### config.mk
export PLATFORM = asap7
export DESIGN_NAME = uart_tx_fifo
export DESIGN_NICKNAME = d
export VERILOG_FILES = /design/src/rtl/uart_tx_fifo.sv
export SDC_FILE = /design/constraint.sdc
export NUM_CORES = 1
export LEC_CHECK = 0
export BUFFER_PORTS_ARGS = -buffer_cell BUFx2_ASAP7_75t_R
export CAP_MARGIN = 20
export CORE_MARGIN = 1
export CORE_UTILIZATION = 55
export CORNER = BC
export DETAILED_ROUTE_END_ITERATION = 8
export PLACE_DENSITY_LB_ADDON = 0.08
export SYNTH_ARGS = -nofsm -noshare
export SYNTH_HDL_FRONTEND = slang
export SYNTH_SLANG_ARGS = --single-unit
### constraint.sdc
# times in ps, capacitances in fF
create_clock -name clk -period 300 [get_ports clk]
set_input_delay 15 -clock clk [delete_from_list [all_inputs] [get_ports clk]]
set_output_delay 15 -clock clk [all_outputs]
set_load 1 [all_outputs]
### src/rtl/uart_tx_fifo.sv
// UART transmitter fed by a small circular byte FIFO.
// Frames are 1 start bit, 8 data bits sent LSB first, then STOP_BITS stop bits; queued bytes go out back-to-back.
module uart_tx_fifo #(
    parameter int CLKS_PER_BIT = 4386,
    parameter int STOP_BITS    = 1,
    parameter int FIFO_DEPTH   = 4
) (
    input  logic                          clk,
    input  logic                          reset,
    input  logic [7:0]                    tx_data,
    input  logic                          tx_valid,
    output logic                          tx_ready,
    output logic                          serial_txd,
    output logic                          busy,
    output logic [$clog2(FIFO_DEPTH):0]   fifo_level
);
    localparam int              AW        = $clog2(FIFO_DEPTH);
    localparam int              CW        = (CLKS_PER_BIT > 1) ? $clog2(CLKS_PER_BIT) : 1;
    localparam logic [CW-1:0]   BAUD_LAST = CW'(CLKS_PER_BIT - 1);
    localparam logic [2:0]      STOP_LAST = 3'(STOP_BITS - 1);
    localparam logic [AW:0]     DEPTH     = (AW+1)'(FIFO_DEPTH);

    typedef enum logic [1:0] {IDLE, START, DATA, STOP} state_e;

    state_e        state_q, state_d;
    logic [7:0]    mem_q [FIFO_DEPTH];
    logic [AW-1:0] wr_ptr_q, rd_ptr_q;
    logic [AW:0]   level_q, level_d;
    logic [CW-1:0] baud_q, baud_d;
    logic [2:0]    bit_q, bit_d;
    logic [7:0]    shift_q, shift_d;
    logic          txd_q, txd_d;
    logic          push, pop, baud_end;

    assign tx_ready   = (level_q != DEPTH);
    assign push       = tx_valid && tx_ready;
    assign baud_end   = (baud_q == BAUD_LAST);
    assign serial_txd = txd_q;
    assign busy       = (state_q != IDLE) || (level_q != '0);
    assign fifo_level = level_q;

    always_comb begin
        state_d = state_q;
        baud_d  = baud_end ? '0 : baud_q + 1'b1;
        bit_d   = bit_q;
        shift_d = shift_q;
        txd_d   = txd_q;
        pop     = 1'b0;
        case (state_q)
            IDLE: begin
                baud_d = '0;
                txd_d  = 1'b1;
                if (level_q != '0) begin
                    pop     = 1'b1;
                    shift_d = mem_q[rd_ptr_q];
                    state_d = START;
                    txd_d   = 1'b0;
                end
            end
            START: begin
                if (baud_end) begin
                    state_d = DATA;
                    bit_d   = '0;
                    txd_d   = shift_q[0];
                end
            end
            DATA: begin
                if (baud_end) begin
                    if (bit_q == 3'd7) begin
                        state_d = STOP;
                        bit_d   = '0;
                        txd_d   = 1'b1;
                    end else begin
                        bit_d   = bit_q + 1'b1;
                        shift_d = {1'b0, shift_q[7:1]};
                        txd_d   = shift_q[1];
                    end
                end
            end
            STOP: begin
                // bit_q doubles as the stop-bit counter here
                if (baud_end) begin
                    if (bit_q == STOP_LAST) begin
                        bit_d = '0;
                        if (level_q != '0) begin
                            pop     = 1'b1;
                            shift_d = mem_q[rd_ptr_q];
                            state_d = START;
                            txd_d   = 1'b0;
                        end else begin
                            state_d = IDLE;
                            txd_d   = 1'b1;
                        end
                    end else begin
                        bit_d = bit_q + 1'b1;
                    end
                end
            end
            default: state_d = IDLE;
        endcase
    end

    always_comb begin
        level_d = level_q;
        case ({push, pop})
            2'b10:   level_d = level_q + 1'b1;
            2'b01:   level_d = level_q - 1'b1;
            default: level_d = level_q;
        endcase
    end

    always_ff @(posedge clk or posedge reset) begin
        if (reset) begin
            state_q  <= IDLE;
            wr_ptr_q <= '0;
            rd_ptr_q <= '0;
            level_q  <= '0;
            baud_q   <= '0;
            bit_q    <= '0;
            shift_q  <= '0;
            txd_q    <= 1'b1;
        end else begin
            state_q <= state_d;
            level_q <= level_d;
            baud_q  <= baud_d;
            bit_q   <= bit_d;
            shift_q <= shift_d;
            txd_q   <= txd_d;
            if (push) wr_ptr_q <= wr_ptr_q + 1'b1;
            if (pop)  rd_ptr_q <= rd_ptr_q + 1'b1;
        end
    end

    // Storage needs no reset: level and pointers define what is valid.
    always_ff @(posedge clk) begin
        if (push) mem_q[wr_ptr_q] <= tx_data;
    end
endmodule
### asap7_excerpts/config.mk
# Some lines of asap7/config.mk
# A value set with ?= is a default, which the design's own settings replace.
export DONT_USE_CELLS          = *x1p*_ASAP7* *xp*_ASAP7*
export DONT_USE_CELLS          += SDF* ICG*
export IO_PLACER_H             ?= M4
export IO_PLACER_V             ?= M5
export MIN_ROUTING_LAYER       ?= M2
export MIN_CLK_ROUTING_LAYER   ?= M4
export MAX_ROUTING_LAYER       ?= M7
### asap7_excerpts/tech.lef
# Some lines of asap7/lef/asap7_tech_1x_201209.lef
LAYER M1
  TYPE ROUTING ;
  DIRECTION VERTICAL ;
  PITCH 0.036 ;
  WIDTH 0.018 ;
END M1
LAYER M2
  TYPE ROUTING ;
  DIRECTION HORIZONTAL ;
  WIDTH 0.018 ;
  PITCH 0.045 0.036 ;
END M2
LAYER M3
  TYPE ROUTING ;
  DIRECTION VERTICAL ;
  PITCH 0.036 ;
  WIDTH 0.018 ;
END M3
LAYER M4
  TYPE ROUTING ;
  DIRECTION HORIZONTAL ;
  PITCH 0.048 ;
  WIDTH 0.024 ;
END M4
LAYER M5
  TYPE ROUTING ;
  DIRECTION VERTICAL ;
  PITCH 0.048 ;
  WIDTH 0.024 ;
END M5
LAYER M6
  TYPE ROUTING ;
  DIRECTION HORIZONTAL ;
  PITCH 0.064 ;
  WIDTH 0.032 ;
END M6
LAYER M7
  TYPE ROUTING ;
  DIRECTION VERTICAL ;
  PITCH 0.064 ;
  WIDTH 0.032 ;
  TYPE ROUTING ;
  DIRECTION VERTICAL ;
END M7
# Some lines of asap7/lef/asap7sc7p5t_28_R_1x_220121a.lef
SITE asap7sc7p5t
  CLASS CORE ;
  SIZE 0.054 BY 0.270 ;
END asap7sc7p5t
### asap7_excerpts/setRC.tcl
# Some lines of asap7/setRC.tcl
# Resistance in kohm and capacitance in fF, per um of wire. Final timing uses extracted values instead.
set_layer_rc -layer M2 -resistance 4.62311E-02 -capacitance 1.84542E-01
set_layer_rc -layer M3 -resistance 3.63251E-02 -capacitance 1.53955E-01
set_layer_rc -layer M4 -resistance 2.03083E-02 -capacitance 1.89434E-01
set_layer_rc -layer M5 -resistance 1.93005E-02 -capacitance 1.71593E-01
set_layer_rc -layer M6 -resistance 1.18619E-02 -capacitance 1.76146E-01
set_layer_rc -layer M7 -resistance 1.25311E-02 -capacitance 1.47030E-01
set_wire_rc -signal -resistance 3.23151E-02 -capacitance 1.73323E-01
set_wire_rc -clock -resistance 5.13971E-02 -capacitance 1.44549E-01
### asap7_excerpts/cells.lib
/* Excerpt of the cell library that the flow read, with its values unchanged. Cells: for some kinds
   of gate, the type with the most total area after synthesis of the first run. Some cells of the
   worst setup path after synthesis of the first run are included. Delay tables are given for some
   arcs of that path, cut to the rows and columns near its slews and loads. All files have the units
   and conditions of the first. Other cells, attributes and tables are omitted. */
/* asap7/lib/NLDM/asap7sc7p5t_AO_RVT_FF_nldm_211120.lib.gz */
library (asap7sc7p5t_AO_RVT_FF_nldm_211120) {
  delay_model : table_lookup;
  capacitive_load_unit (1,ff);
  leakage_power_unit : "1pW";
  time_unit : "1ps";
  voltage_unit : "1V";
  nom_temperature : 0;
  nom_voltage : 0.77;
  operating_conditions (PVT_0P77V_0C) {
    process : 1;
    temperature : 0;
    voltage : 0.77;
  }
  cell (AO21x1_ASAP7_75t_R) {
    area : 0.08748;
    leakage_power () {
      value : 82.0151;
    }
    pin (Y) {
      direction : output;
      function : "(A1 * A2) + (B)";
      max_capacitance : 46.08;
    }
    pin (A1) {
      direction : input;
      capacitance : 0.620008;
    }
    pin (A2) {
      direction : input;
      capacitance : 0.634173;
    }
    pin (B) {
      direction : input;
      capacitance : 0.634463;
    }
  }
}
/* asap7/lib/NLDM/asap7sc7p5t_SIMPLE_RVT_FF_nldm_211120.lib.gz */
library (asap7sc7p5t_SIMPLE_RVT_FF_nldm_250407) {
  lu_table_template (delay_template_7x7) {
    variable_1 : input_net_transition;
    variable_2 : total_output_net_capacitance;
  }
  cell (AND2x2_ASAP7_75t_R) {
    area : 0.08748;
    pin (Y) {
      direction : output;
      function : "(A * B)";
      max_capacitance : 92.16;
      timing () {
        related_pin : "B";
        timing_sense : positive_unate;
        timing_type : combinational;
        cell_rise (delay_template_7x7) {
          index_1 ("5, 10");
          index_2 ("1.44, 2.88");
          values ( \
            "14.5526, 17.064", \
            "16.0074, 18.5079" \
          );
        }
      }
    }
    pin (A) {
      direction : input;
      capacitance : 0.565527;
    }
    pin (B) {
      direction : input;
      capacitance : 0.577011;
    }
  }
  cell (AND3x1_ASAP7_75t_R) {
    area : 0.08748;
    cell_leakage_power : 64.4823;
    leakage_power () {
      value : 64.4823;
    }
    pin (Y) {
      direction : output;
      function : "(A * B * C)";
      max_capacitance : 46.08;
    }
    pin (A) {
      direction : input;
      capacitance : 0.653322;
    }
    pin (B) {
      direction : input;
      capacitance : 0.612447;
    }
    pin (C) {
      direction : input;
      capacitance : 0.645417;
    }
  }
  cell (NAND2x1_ASAP7_75t_R) {
    area : 0.08748;
    cell_leakage_power : 73.0228;
    leakage_power () {
      value : 73.0228;
    }
    pin (Y) {
      direction : output;
      function : "(!A) + (!B)";
      max_capacitance : 46.08;
    }
    pin (A) {
      direction : input;
      capacitance : 1.07898;
    }
    pin (B) {
      direction : input;
      capacitance : 1.08055;
    }
  }
  cell (NOR2x1_ASAP7_75t_R) {
    area : 0.08748;
    cell_leakage_power : 45.8729;
    leakage_power () {
      value : 45.8729;
    }
    pin (Y) {
      direction : output;
      function : "(!A * !B)";
      max_capacitance : 46.08;
    }
    pin (A) {
      direction : input;
      capacitance : 1.08944;
    }
    pin (B) {
      direction : input;
      capacitance : 1.10419;
    }
  }
  cell (OR4x2_ASAP7_75t_R) {
    area : 0.11664;
    pin (Y) {
      direction : output;
      function : "(A) + (B) + (C) + (D)";
      max_capacitance : 92.16;
      timing () {
        related_pin : "D";
        timing_sense : positive_unate;
        timing_type : combinational;
        cell_fall (delay_template_7x7) {
          index_1 ("5, 10, 20, 40, 80");
          index_2 ("2.88, 5.76, 11.52");
          values ( \
            "34.883, 40.1276, 48.715", \
            "35.6892, 40.9294, 49.5161", \
            "37.1541, 42.398, 50.9912", \
            "39.7872, 45.0362, 53.6431", \
            "43.728, 49.1391, 57.9138" \
          );
        }
      }
    }
    pin (A) {
      direction : input;
      capacitance : 0.656953;
    }
    pin (B) {
      direction : input;
      capacitance : 0.61397;
    }
    pin (C) {
      direction : input;
      capacitance : 0.611683;
    }
    pin (D) {
      direction : input;
      capacitance : 0.629715;
    }
  }
  cell (OR5x1_ASAP7_75t_R) {
    area : 0.11664;
    pin (Y) {
      direction : output;
      function : "(A) + (B) + (C) + (D) + (E)";
      max_capacitance : 46.08;
      timing () {
        related_pin : "B";
        timing_sense : positive_unate;
        timing_type : combinational;
        cell_fall (delay_template_7x7) {
          index_1 ("20, 40");
          index_2 ("2.88, 5.76");
          values ( \
            "38.9584, 47.469", \
            "43.0967, 51.6327" \
          );
        }
      }
    }
    pin (A) {
      direction : input;
      capacitance : 0.56734;
    }
    pin (B) {
      direction : input;
      capacitance : 0.522478;
    }
    pin (C) {
      direction : input;
      capacitance : 0.520474;
    }
    pin (D) {
      direction : input;
      capacitance : 0.52088;
    }
    pin (E) {
      direction : input;
      capacitance : 0.561649;
    }
  }
  cell (XOR2x2_ASAP7_75t_R) {
    area : 0.16038;
    pin (Y) {
      direction : output;
      function : "(A * !B) + (!A * B)";
      max_capacitance : 92.16;
      timing () {
        related_pin : "B";
        timing_sense : non_unate;
        timing_type : combinational;
        cell_rise (delay_template_7x7) {
          index_1 ("10, 20");
          index_2 ("1.44, 2.88");
          values ( \
            "25.3921, 28.0178", \
            "28.3523, 30.9757" \
          );
        }
      }
    }
    pin (A) {
      direction : input;
      capacitance : 0.995826;
    }
    pin (B) {
      direction : input;
      capacitance : 1.08174;
    }
  }
}
/* asap7/lib/NLDM/asap7sc7p5t_SEQ_RVT_FF_nldm_220123.lib */
library (asap7sc7p5t_SEQ_RVT_FF_nldm_220123) {
  lu_table_template (delay_template_7x7) {
    variable_1 : input_net_transition;
    variable_2 : total_output_net_capacitance;
  }
  cell (DFFASRHQNx1_ASAP7_75t_R) {
    area : 0.37908;
    leakage_power () {
      value : 190.671;
    }
    pin (QN) {
      direction : output;
      function : "IQN";
      max_capacitance : 46.08;
      timing () {
        related_pin : "CLK";
        timing_sense : non_unate;
        timing_type : rising_edge;
        cell_fall (delay_template_7x7) {
          index_1 ("5, 10");
          index_2 ("2.88, 5.76, 11.52");
          values ( \
            "46.7566, 56.3899, 71.9257", \
            "48.2945, 57.9249, 73.4601" \
          );
        }
      }
    }
    pin (CLK) {
      direction : input;
      capacitance : 0.503152;
    }
    pin (D) {
      direction : input;
      capacitance : 0.623429;
    }
    pin (RESETN) {
      direction : input;
      capacitance : 0.802909;
    }
    pin (SETN) {
      direction : input;
      capacitance : 1.16446;
    }
    ff (IQN,IQNN) {
      clear : "!SETN";
      clocked_on : "CLK";
      next_state : "!D";
      preset : "!RESETN";
    }
  }
}
# Word-level counts from Yosys, hierarchy flattened
# Memories as Yosys holds them, arrays and structs flattened.
# Cells that the tools add are included.
[totals]
n_memories = 1
mem_bits_rw = 32
word_cells = 79
ff_bits = 34
in_bits = 11
out_inout_bits = 6
[memory_table]
columns = ["name", "depth", "word_bits", "rd", "rd_clocked_by_memory_dff", "write_ports", "line", "rtl"]
rows = [
  ["mem_q", 4, 8, 1, 0, 1, "26", "logic [7:0] mem_q [FIFO_DEPTH];"],
]
[classes]
n_addsub = 6
n_reduce_logical = 13
muxes = 36
n_eq_ne = 15
[ops]
columns = ["op", "n"]
rows = [
  ["$mux W8", 5],
  ["$mux W13", 2],
  ["$pmux W8 S3", 1],
  ["$mux W3", 5],
  ["$ne A2 B2 Y1 const B", 7],
  ["$add A13 B1 Y13 const B", 1],
  ["$eq A13 B13 Y1 const B", 1],
  ["$mux W1", 12],
  ["$mux W2", 6],
  ["$pmux W3 S3", 1],
  ["$reduce_bool A3 Y1", 3],
  ["$pmux W2 S4", 1],
  ["$reduce_and A4 Y1", 2],
  ["$add A3 B1 Y3 const B", 2],
  ["$eq A2 B2 Y1 const B", 3],
  ["$pmux W3 S2", 1],
  ["$reduce_and A6 Y1", 1],
  ["$reduce_and A5 Y1", 1],
  ["$add A2 B1 Y2 const B", 2],
  ["$eq A2 B1 Y1 const B", 2],
  ["$pmux W1 S4", 1],
  ["$reduce_bool A2 Y1", 2],
  ["$eq A3 B3 Y1 const B", 1],
  ["$logic_not A3 Y1", 1],
  ["other kinds (6)", 6],
]

# Longest topological paths before layout
# Gate-level depths: netlist of the first run.
[depth]
ltp_word = 7
mapped_depth = 8
depth_no_buf = 5

# Worst setup path before layout of the first run
# Ideal clock, no wire load.
[synth_timing]
kind = "flip-flop to flip-flop"
startpoint = "register baud_q[1]"
endpoint = "register baud_q[11]"
arrival_time_ps = 210.3
setup_time_ps = 14.6
required_ps = 285.4
path_slack_ps = 75.0
n_path_buf = 0
synth_period_minus_slack_ps = 225.0
path_stages_with_launch = 6
cell_sequence = "DFFASRHQNx1 > OR5x1 > OR4x2 > OR4x2 > XOR2x2 > AND2x2"
[synth_via]
elab_chain_len = 3
elab_cells_between_ends = 4
cone_classes = "add/sub (1); eq/ne (1); mux (2)"
[synth_rtl]
columns = ["element", "line", "rtl"]
rows = [
  ["start: declaration", "29", "logic [CW-1:0] baud_q, baud_d;"],
  ["start signal: assignment", "125", "baud_q <= baud_d;"],
  ["$add A13 B1 Y13 / $eq A13 B13 Y1 (equally long branches)", "44, 37", ""],
  ["$mux W13 (*)", "44", "baud_d = baud_end ? '0 : baud_q + 1'b1;"],
  ["$mux W13 (*)", "49", "case (state_q)"],
  ["named net baud_d[11]", "29", ""],
]
# Mark *: on every way through the listed nets, which the timed path passes. The rest lies on a longest branch.
# A chain may end at the register's enable or synchronous reset.

# Worst setup path after layout of the first run
# Same ends and word-level chain as after synthesis.

# The excerpt's cells in the synthesized netlist of the first run
[synth_cell_usage]
columns = ["cell_type", "n", "area_um2"]
rows = [
  ["DFFASRHQNx1", 34, 12.889],
  ["AO21x1", 44, 3.849],
  ["NOR2x1", 36, 3.149],
  ["NAND2x1", 24, 2.100],
  ["AND3x1", 23, 2.012],
  ["AND2x2", 9, 0.787],
  ["OR5x1", 5, 0.583],
  ["XOR2x2", 2, 0.321],
  ["OR4x2", 2, 0.233],
  ["other types (25)", 177, 23.897],
  ["total", 356, 49.820],
]

# Cell delays on the worst setup path before layout of the first run
# Ideal clock, no wire load.
[synth_path_start]
kind = "flip-flop to flip-flop"
launch_clk_at_ps = 0.0
[synth_path_arcs]
columns = ["cell_type", "pins", "edges", "input_slew_ps", "output_load_fF", "arc_delay_ps", "t_out_ps"]
rows = [
  ["DFFASRHQNx1", "CLK -> QN", "rise -> fall", 0.0, 4.34, 50.1, 50.1],
  ["OR5x1", "B -> Y", "fall -> fall", 33.7, 3.53, 43.7, 93.8],
  ["OR4x2", "D -> Y", "fall -> fall", 25.9, 3.53, 39.1, 132.9],
  ["OR4x2", "D -> Y", "fall -> fall", 17.7, 3.40, 37.8, 170.7],
  ["XOR2x2", "B -> Y", "fall -> rise", 17.4, 0.58, 26.0, 196.7],
  ["AND2x2", "B -> Y", "rise -> rise", 6.8, 0.62, 13.7, 210.3],
]
[synth_capture]
arrival_time_ps = 210.3
required_ps = 285.4
path_slack_ps = 75.0

==> run metrics, run 1 <==
area grow syn2layout=13.1%; port bufs=16; routability congestion estimate=0.534; Pre-Repair DR Iteration Count=3; final slew viol count=0; Combinational Power Share=44.9%; # H-tree levels=3; Iter 0 DRT Violations=95; Clock Tree Buf Depth=2; clock skew=4.67 ps; cell area after synthesis=49.8 um2; largest net degree at the start of global routing=21; sequential area share after synthesis=44.6%; cts bufs inserted=9; die area=133 um2; Worst VDD drop=0.00866 V; CTS tree=done; Crit. End Element=flip-flop; clk root buf=BUFx2; final hold violation count=0; Final min period=238 ps; GRT overflow=0; commonest cells after routing, fill and taps aside=AO21x1 (44), BUFx2 (42), NOR2x1 (36); I/O pin count=17; GR Util All Layers=7.73%; Yosys warnings=1; Yosys reg bits=66; first-pass GRT wire length=1370 um; Top Metal Used=M5; Synth Flop Type=DFFASRHQNx1; via count=3223; ys async rst share=51.5%; PwrDens=30200 nW/um2; DP HPWL=545 um; Layout Utilization=64.9%; P_leak=28.9 nW; overall routed net length=796 um; switching power=0.000628 W; Worst-Margin Slew=128 ps; setup_tns=0 ps; crit path launch type=flip-flop; Max-slew headroom=60.1%; Syn Area/Cell=0.140 um2; Switching Fraction=36.9%; Internal Power=0.00107 W; chip width=11.5 um; RSZ-0062 raised after global routing=no; Syn Inst Count=356; Routed M3 length=411 um; Antenna Nets Post-Route=0; Clk Latency, worst-skew pair=48 ps; hold crit path type=in -> reg; vias in the first global route=3118; hold_buf cts=17; Netlist cell types=34; # rows=34; required time of the critical path=334 ps; M4 Wirelength=44 um; CP Data Arrival Time=272 ps; final setup violating endpoints=0; drt wl/cell=1.63 um; R2R Setup Slk=62 ps; Max-Cap Viols=0; commonest non-fill, non-tap cell in the layout=AO21x1; Tcrit/Tclk final=79.5%; Filler cells=481; clock power share=16.5%; M2 WL=320 um; Fmax=4190 MHz; total clock sinks=66; status=complete, no violations; Flop pwr share=38.7%; Crit Path Class=reg -> reg; share of layout cells above drive strength 1=25.7%; Final nets=426; Vias/cell=6.60; overall die height=11.5 um; # Post-CTS Setup Buffers=0; n_diodes=0; clk slew on worst S/H paths=28 ps; Initial Util=57.4%; number of remaining DRC errors=0; Core Region=86.8 um2; CTS resizes=0; Max Fanout on Critical Path=5
==> metal layers <==
metal | vias to the layer above | track usage (%)
M1 | 1298 | -
M2 | 1788 | 17.6
M3 | 113 | 15.6
M4 | 24 | 1.94
M5 | 0 | 2.60
M6 | 0 | 0
M7 | - | 0
==> power by group through the flow <==
stage / Sequential, W / Combinational (W) / Clock (W)
global placement: 0.000668 / 0.000750 / 0
CTS: 0.000658 / 0.000766 / 0.000281
finish: 0.000658 / 0.000763 / 0.000280
global route: 0.000668 / 0.000805 / 0.000292
floorplan: 0.000644 / 0.000720 / 0
detailed placement: 0.000669 / 0.000758 / 0
==> worst max-delay path: stages, from the launching register on <==
cell	delay, ps
DFFASRHQNx1	59
OR5x1	46
OR4x2	40
OR4x2	39
XOR2x2	27
AND2x2	14
==> cell type report <==
cell class	instances	area, um2	share of cell area (%)
clock inverter	4	0.335	0.595
sequential	66	22.2	39.5
inverter	27	1.18	2.10
clock buffer	12	1.65	2.93
tie	34	1.49	2.64
multi-input combinational	240	24.7	43.9
timing repair buffer	37	2.76	4.89
tap	68	1.98	3.52
==> per-stage QoR <==
step	hold WS, ps	std cells	cell area, um2	worst slack [ps]	total power [W]
floorplan	18.6	389	51.3	75.0	0.00136
global placement	34.4	455	53.1	70.6	0.00142
detailed placement	34.4	455	53.1	68.3	0.00143
CTS	2.51	488	56.3	63.0	0.00171
global route	2.01	488	56.3	56.6	0.00177
finish	3.13	488	56.3	61.5	0.00170
==> synthesized netlist by cell type (all sizes together) (5+ instances only) <==
library cell,n,area (um2)
AND2,9,0.787
AND3,24,2.11
AO21,44,3.85
AOI21,9,1.05
AOI211,10,1.75
BUF,22,1.66
DFFASRHQN,34,12.9
DFFHQN,32,9.33
INV,27,1.18
NAND2,25,2.25
NOR2,36,3.15
OA211,10,1.17
OAI21,12,1.40
OR2,17,1.57
OR3,9,0.875
OR4,7,0.744
OR5,5,0.583
XNOR2,6,0.962
==> registers in the layout, indices dropped and copies added, names as in the netlist <==
register    flops
state_q         2
bit_q           3
mem_q          32
wr_ptr_q        2
baud_q         13
fifo_level      3
serial_txd      1
shift_q         8
rd_ptr_q        2
==> path summary, 6_finish.rpt <==
check                          start          end  cells after the start
min                         tx_valid  wr_ptr_q[0]                      3
min in group asynchronous      reset    baud_q[9]                      3
max in group asynchronous      reset   shift_q[3]                      4
min reg2reg                 bit_q[2]     bit_q[2]                      1
max                        baud_q[1]   baud_q[11]                      5
max reg2reg                baud_q[1]   baud_q[11]                      5
==> logic make-up (layout without fill, tap and decap cells) <==
family | count (synthesis) | in the layout | synth area share (%)
and+or+nand+nor | 137 | 137 | 25.7
AOI/OAI and AO/OA | 95 | 95 | 21.3
DFF | 66 | 66 | 44.6
buffers and inverters | 49 | 80 | 5.71
xor gates and xnor gates | 8 | 8 | 2.58
other | 1 | 34 | 0.0878
No activity file was read; power rests on OpenSTA's default activity.
==> run 2, diff against run 1 <==
clock period = 217 ps   (was 300 ps; I/O delays follow)
==> run 2 against run 1 <==
  * Sequential cell count unchanged
  * Routed wire length unchanged
  * Sequential share of layout area decreased by 1.4 points
  * Final area increased by 3.6%
  * Combinational power increased by 47%
  * Register-to-register slack got worse by 53 ps
  * Critical path depth unchanged
  * Die area unchanged
  * Setup slack got worse by 53 ps
  * Clock skew decreased by 0.67 ps
  * Via count increased by 2.6%
  * Non-clock buffer count increased by 25
==> run metrics, run 2 (synthesis gave the netlist of run 1 again) <==
Vias/cell=6.44 (-2.4%); clk root buf=BUFx2; Worst Hold Slack=2.92 ps (-0.202 ps); Switching Fraction=36.0% (-0.90 points); die area=133 um2 (unchanged); first-pass GRT wire length=1390 um (+1.8%); DP HPWL=569 um (+4.4%); Antenna Nets Post-Route=0 (unchanged); via count=3306 (+2.6%); PwrDens=40600 nW/um2 (+35%); Final min period=209 ps (-29.7 ps); required time of the critical path=252 ps (-81 ps); P_leak=31.4 nW (+8.7%); number of remaining DRC errors=0 (unchanged); Combinational Power Share=47.4% (+2.5 points); crit-path cells=OR5x1 -> OR4x2 -> OR4x2 -> XOR2x2 -> AND2x2; CP most frequent cell=OR4x2; hold crit path type=in -> reg; CP max stage cell=DFFASRHQNx1; max FFs per register=32 (unchanged); Crit. End Element=flip-flop; port bufs=16 (unchanged); overall routed net length=796 um (unchanged); Pre-Repair DR Iteration Count=4 (+1); crit path launch type=flip-flop; final worst-path setup slack=8.26 ps (-53.3 ps); Max-Cap Viols=0 (unchanged); setup_tns=0 ps (unchanged); routability congestion estimate=0.520 (-2.7%); switching power=0.000855 W (+36%); commonest non-fill, non-tap cell in the layout=BUFx2; Initial Util=57.4% (unchanged); I/O pin count=17 (unchanged); largest net degree at the start of global routing=29 (+38%); vias in the first global route=3182 (+2.1%); area grow syn2layout=17.1%; clock skew=4.00 ps (-0.672 ps); Max Fanout on Critical Path=5 (unchanged); Crit Path Class=reg -> reg; total clock sinks=66 (unchanged); Core Region=86.8 um2 (unchanged); CP Data Arrival Time=244 ps (-28 ps); Max-slew headroom=73.9% (+14 points); cts bufs inserted=9 (unchanged); Worst-Margin Slew=83.5 ps (-44.3 ps); R2R Setup Slk=8 ps (-53 ps); chip width=11.5 um (unchanged); Worst VDD drop=0.00960 V (+11%); CP startpoint=baud_q[3]; Clk Latency, worst-skew pair=46 ps (-2 ps); hold path start=tx_data[4]; clk slew on worst S/H paths=26 ps (-2 ps); commonest cells after routing, fill and taps aside=BUFx2 (48), AO21x1 (44), NOR2x1 (36); Final nets=451 (+5.9%); M4 Wirelength=48 um (+9.1%); Tcrit/Tclk final=96.2% (+17 points); Reg2Reg Launch Point=baud_q[3]; share of layout cells above drive strength 1=30.1% (+4.4 points); Filler cells=496 (+3.1%); Fmax=4790 MHz (+14%); pre-CTS setup slack=9.55 ps (-58.7 ps); Iter 0 DRT Violations=71 (-25%); # rows=34 (unchanged); Flop pwr share=37.1% (-1.6 points); Internal Power=0.00152 W (+41%); Reg with most FFs=mem_q; final instance area=58.4 um2 (+3.6%); Largest regs=mem_q x32, baud_q x13, shift_q x8; GR Util All Layers=7.88% (+0.14 points); status=complete, no violations; Top Metal Used=M5; n_diodes=0 (unchanged); # H-tree levels=3 (unchanged); Clock Tree Buf Depth=2 (unchanged); final slew viol count=0 (unchanged); CP max stage delay=47 ps (-12 ps); Post-Place Cell Area=54.9 um2 (+3.3%); final setup violating endpoints=0 (unchanged); clock power share=15.5% (-1.0 points); RSZ-0062 raised after global routing=no; drt wl/cell=1.55 um (-4.9%); CTS tree=done; overall die height=11.5 um (unchanged); M2 WL=325 um (+1.6%); Routed M3 length=401 um (-2.4%); Layout Utilization=67.3% (+2.4 points); final hold violation count=0 (unchanged); GRT overflow=0 (unchanged)
## run 2: cell count changes in the layout (fill, tap and decap cells not counted), sizes merged
cell,previous run,this run
BUF,49,76
INV,31,29
## run 2: worst max-delay path, delay by kind of cell (launching register included)
| family | cells | cell delay (ps) |
|---|---|---|
| flip-flops | 1 | 47 |
| AND/OR/NAND/NOR | 4 | 124 |
| XOR/XNOR | 1 | 26 |
## run 2: cell type report
class                      instances  area, um2  share of cell area [%]
tie                               34       1.49                    2.55
timing repair buffer              62       4.87                    8.34
inverter                          27       1.18                    2.02
tap                               68       1.98                    3.40
clock inverter                     2      0.146                   0.250
multi-input combinational        240       24.7                    42.4
sequential                        66       22.2                    38.1
clock buffer                      14       1.75                    3.00
## run 2: final timing paths
check	end	cells past startpoint
max	baud_q[11]	5
min	mem_q[1][4]	4
max reg2reg	baud_q[11]	5
min reg2reg	bit_q[2]	1
max in group asynchronous	serial_txd	6
min in group asynchronous	baud_q[7]	6
## run 2: routing by layer
metal | up-vias | GRT usage [%]
M1 | 1348 | -
M2 | 1810 | 17.9
M3 | 127 | 16.0
M4 | 21 | 1.82
M5 | 0 | 2.75
M6 | 0 | 0
M7 | - | 0
## run 2: power groups by stage
| stage | clock network, W | registers, W | logic (W) |
|---|---|---|---|
| 6_report | 0.000368 | 0.000881 | 0.00112 |
| 4_1_cts | 0.000371 | 0.000881 | 0.00113 |
| 3_3_place_gp | 0 | 0.000896 | 0.00111 |
| 5_1_grt | 0.000384 | 0.000893 | 0.00118 |
| 3_5_place_dp | 0 | 0.000897 | 0.00112 |
| 2_1_floorplan | 0 | 0.000891 | 0.000995 |
## run 2: repair_timing
item | CTS | global route
hold buffers | 21 | 1
endpoints found under the hold margin | 39 | 2
gates resized for setup | 0 | 1
setup buffers | 0 | 0
endpoints found under the setup margin | 0 | 8
## run 2: stage by stage
| stage | power [W] | instances |
|---|---|---|
| after floorplan | 0.00189 | 389 |
| after global placement | 0.00201 | 475 |
| after detailed placement | 0.00201 | 475 |
| after CTS | 0.00238 | 512 |
| after global routing | 0.00246 | 513 |
| final | 0.00237 | 513 |
==> run 3, diff against run 2 <==
RECOVER_POWER = 25   (was unset)
==> run 3 against run 2 <==
  * Non-clock buffer count unchanged
  * Die area did not move
  * Sequential cell count unchanged
  * Hold slack unchanged
  * Critical path depth stayed put
  * Global-route usage is the same
  * Clock skew unchanged
  * Routed wire length rose by 0.13%
  * Largest cell class unchanged
  * Largest power group unchanged
==> run metrics, run 3 (synthesis gave the netlist of run 1 again) <==
via count=3307 (+0.030%); final setup violating endpoints=0 (unchanged); Clock Tree Buf Depth=2 (unchanged); clock power share=15.5% (about the same); switching power=0.000855 W (about the same); clock skew=4.00 ps (unchanged); Worst-Margin Slew=94.8 ps (+11.2 ps); drt wl/cell=1.55 um (+0.13%); overall die height=11.5 um (unchanged); worst reg-to-reg path cell count=5 (unchanged); max FFs per register=32 (unchanged); port bufs=16 (unchanged); routability congestion estimate=0.520 (unchanged); Tcrit/Tclk final=96.2% (about the same); GRT overflow=0 (unchanged); CP Data Arrival Time=244 ps (about the same); first-pass GRT wire length=1390 um (unchanged); Crit. End Element=flip-flop; status=complete, no violations; commonest cells after routing, fill and taps aside=BUFx2 (49), AO21x1 (44), NOR2x1 (36); Iter 0 DRT Violations=71 (unchanged); Worst VDD drop=0.00960 V (about the same); PwrDens=40700 nW/um2 (about the same); RSZ-0062 raised after global routing=no; CP max stage delay=47 ps (about the same); clk slew on worst S/H paths=26 ps (about the same); Final nets=451 (unchanged); Antenna Nets Post-Route=0 (unchanged); Core Region=86.8 um2 (unchanged); DP HPWL=569 um (unchanged); number of remaining DRC errors=0 (unchanged); Crit Path Class=reg -> reg; required time of the critical path=252 ps (about the same); area grow syn2layout=17.1% (about the same); Max Fanout on Critical Path=5 (unchanged); CTS tree=done; # rows=34 (unchanged); clk root buf=BUFx2; share of layout cells above drive strength 1=30.1% (unchanged); I/O pin count=17 (unchanged); Layout Utilization=67.3% (about the same); crit-path cells=OR5x1 -> OR4x2 -> OR4x2 -> XOR2x2 -> AND2x2; Largest regs=mem_q x32, baud_q x13, shift_q x8; Flop pwr share=37.1% (about the same); GR Util All Layers=7.88% (unchanged); n_diodes=0 (unchanged); CP most frequent cell=OR4x2; Switching Fraction=36.0% (about the same); Reg with most FFs=mem_q; final slew viol count=0 (unchanged); # Post-CTS Setup Buffers=0 (unchanged); hold path cells=4 (unchanged); Worst Hold Slack=2.92 ps (unchanged); Combinational Power Share=47.4% (about the same); Final min period=209 ps (-0.00417 ps); crit path launch type=flip-flop; Filler cells=496 (unchanged); CP max stage cell=DFFASRHQNx1; cts bufs inserted=9 (unchanged); hold crit path type=in -> reg; Internal Power=0.00152 W (about the same); # H-tree levels=3 (unchanged); chip width=11.5 um (unchanged); commonest non-fill, non-tap cell in the layout=BUFx2; overall routed net length=797 um (+0.13%); Max-slew headroom=70.4% (-3.5 points); Max-Cap Viols=0 (unchanged); final hold violation count=0 (unchanged); Vias/cell=6.45 (about the same); die area=133 um2 (unchanged); largest net degree at the start of global routing=29 (unchanged); Fmax=4790 MHz (about the same); Pre-Repair DR Iteration Count=4 (unchanged); Initial Util=57.4% (unchanged); vias in the first global route=3182 (unchanged); total clock sinks=66 (unchanged); P_leak=31.4 nW (about the same); Clk Latency, worst-skew pair=46 ps (about the same)
## run 3: power by group through the flow
stage	Clock [W]	Sequential (W)	Combinational [W]
2_1_floorplan	0	0.000891	0.000995
3_3_place_gp	0	0.000896	0.00111
3_5_place_dp	0	0.000897	0.00112
4_1_cts	0.000371	0.000881	0.00113
5_1_grt	0.000384	0.000894	0.00118
6_report	0.000368	0.000881	0.00112
## run 3: per-stage QoR
stage | TNS (ps) | instance area [um2] | cells | total power [W] | setup slack, ps
floorplan | -3.86 | 51.3 | 389 | 0.00189 | -3.86
global placement | 0 | 54.9 | 475 | 0.00201 | 13.2
detailed placement | 0 | 54.9 | 475 | 0.00201 | 9.55
CTS | 0 | 58.3 | 512 | 0.00238 | 5.55
global route | 0 | 58.3 | 513 | 0.00246 | 4.63
finish | 0 | 58.3 | 513 | 0.00237 | 8.26
## run 3: path summary, 6_finish.rpt
| path | start | end | slack (ps) |
|---|---|---|---|
| worst max-delay path | baud_q[3] | baud_q[11] | 8 |
| worst min-delay path | tx_data[4] | mem_q[1][4] | 3 |
| worst max register to register | baud_q[3] | baud_q[11] | 8 |
| worst min register to register | bit_q[2] | bit_q[2] | 46 |
| max in group asynchronous | reset | serial_txd | 138 |
| min in group asynchronous | reset | baud_q[7] | 13 |
## run 3: layout make-up
| type | count | area, um2 | area share [%] |
|---|---|---|---|
| clock buffer | 14 | 1.75 | 3.00 |
| clock inverter | 2 | 0.146 | 0.250 |
| inverter | 27 | 1.18 | 2.02 |
| multi-input combinational | 240 | 24.7 | 42.4 |
| sequential | 66 | 22.2 | 38.1 |
| tap | 68 | 1.98 | 3.40 |
| tie | 34 | 1.49 | 2.55 |
| timing repair buffer | 62 | 4.86 | 8.32 |
## run 3: critical path: cells and delay by family (launching register included)
| family | cells | cell delay [ps] |
|---|---|---|
| and+or+nand+nor | 4 | 124 |
| DFF | 1 | 47 |
| xor gates and xnor gates | 1 | 26 |
## run 3: repair_timing
item	CTS	global route
endpoints found under the hold margin	39	2
gates resized for setup	0	1
hold buffers	21	1
endpoints found under the setup margin	0	8
## run 3: layer usage
layer	routed length, um	part of all wire [%]	global-route usage [%]	vias to the layer above
M7	0	0	0	-
M6	0	0	0	0
M5	20	2.5	2.75	0
M4	49	6.1	1.82	21
M3	402	50	16.0	130
M2	325	41	17.9	1808
M1	-	-	-	1348
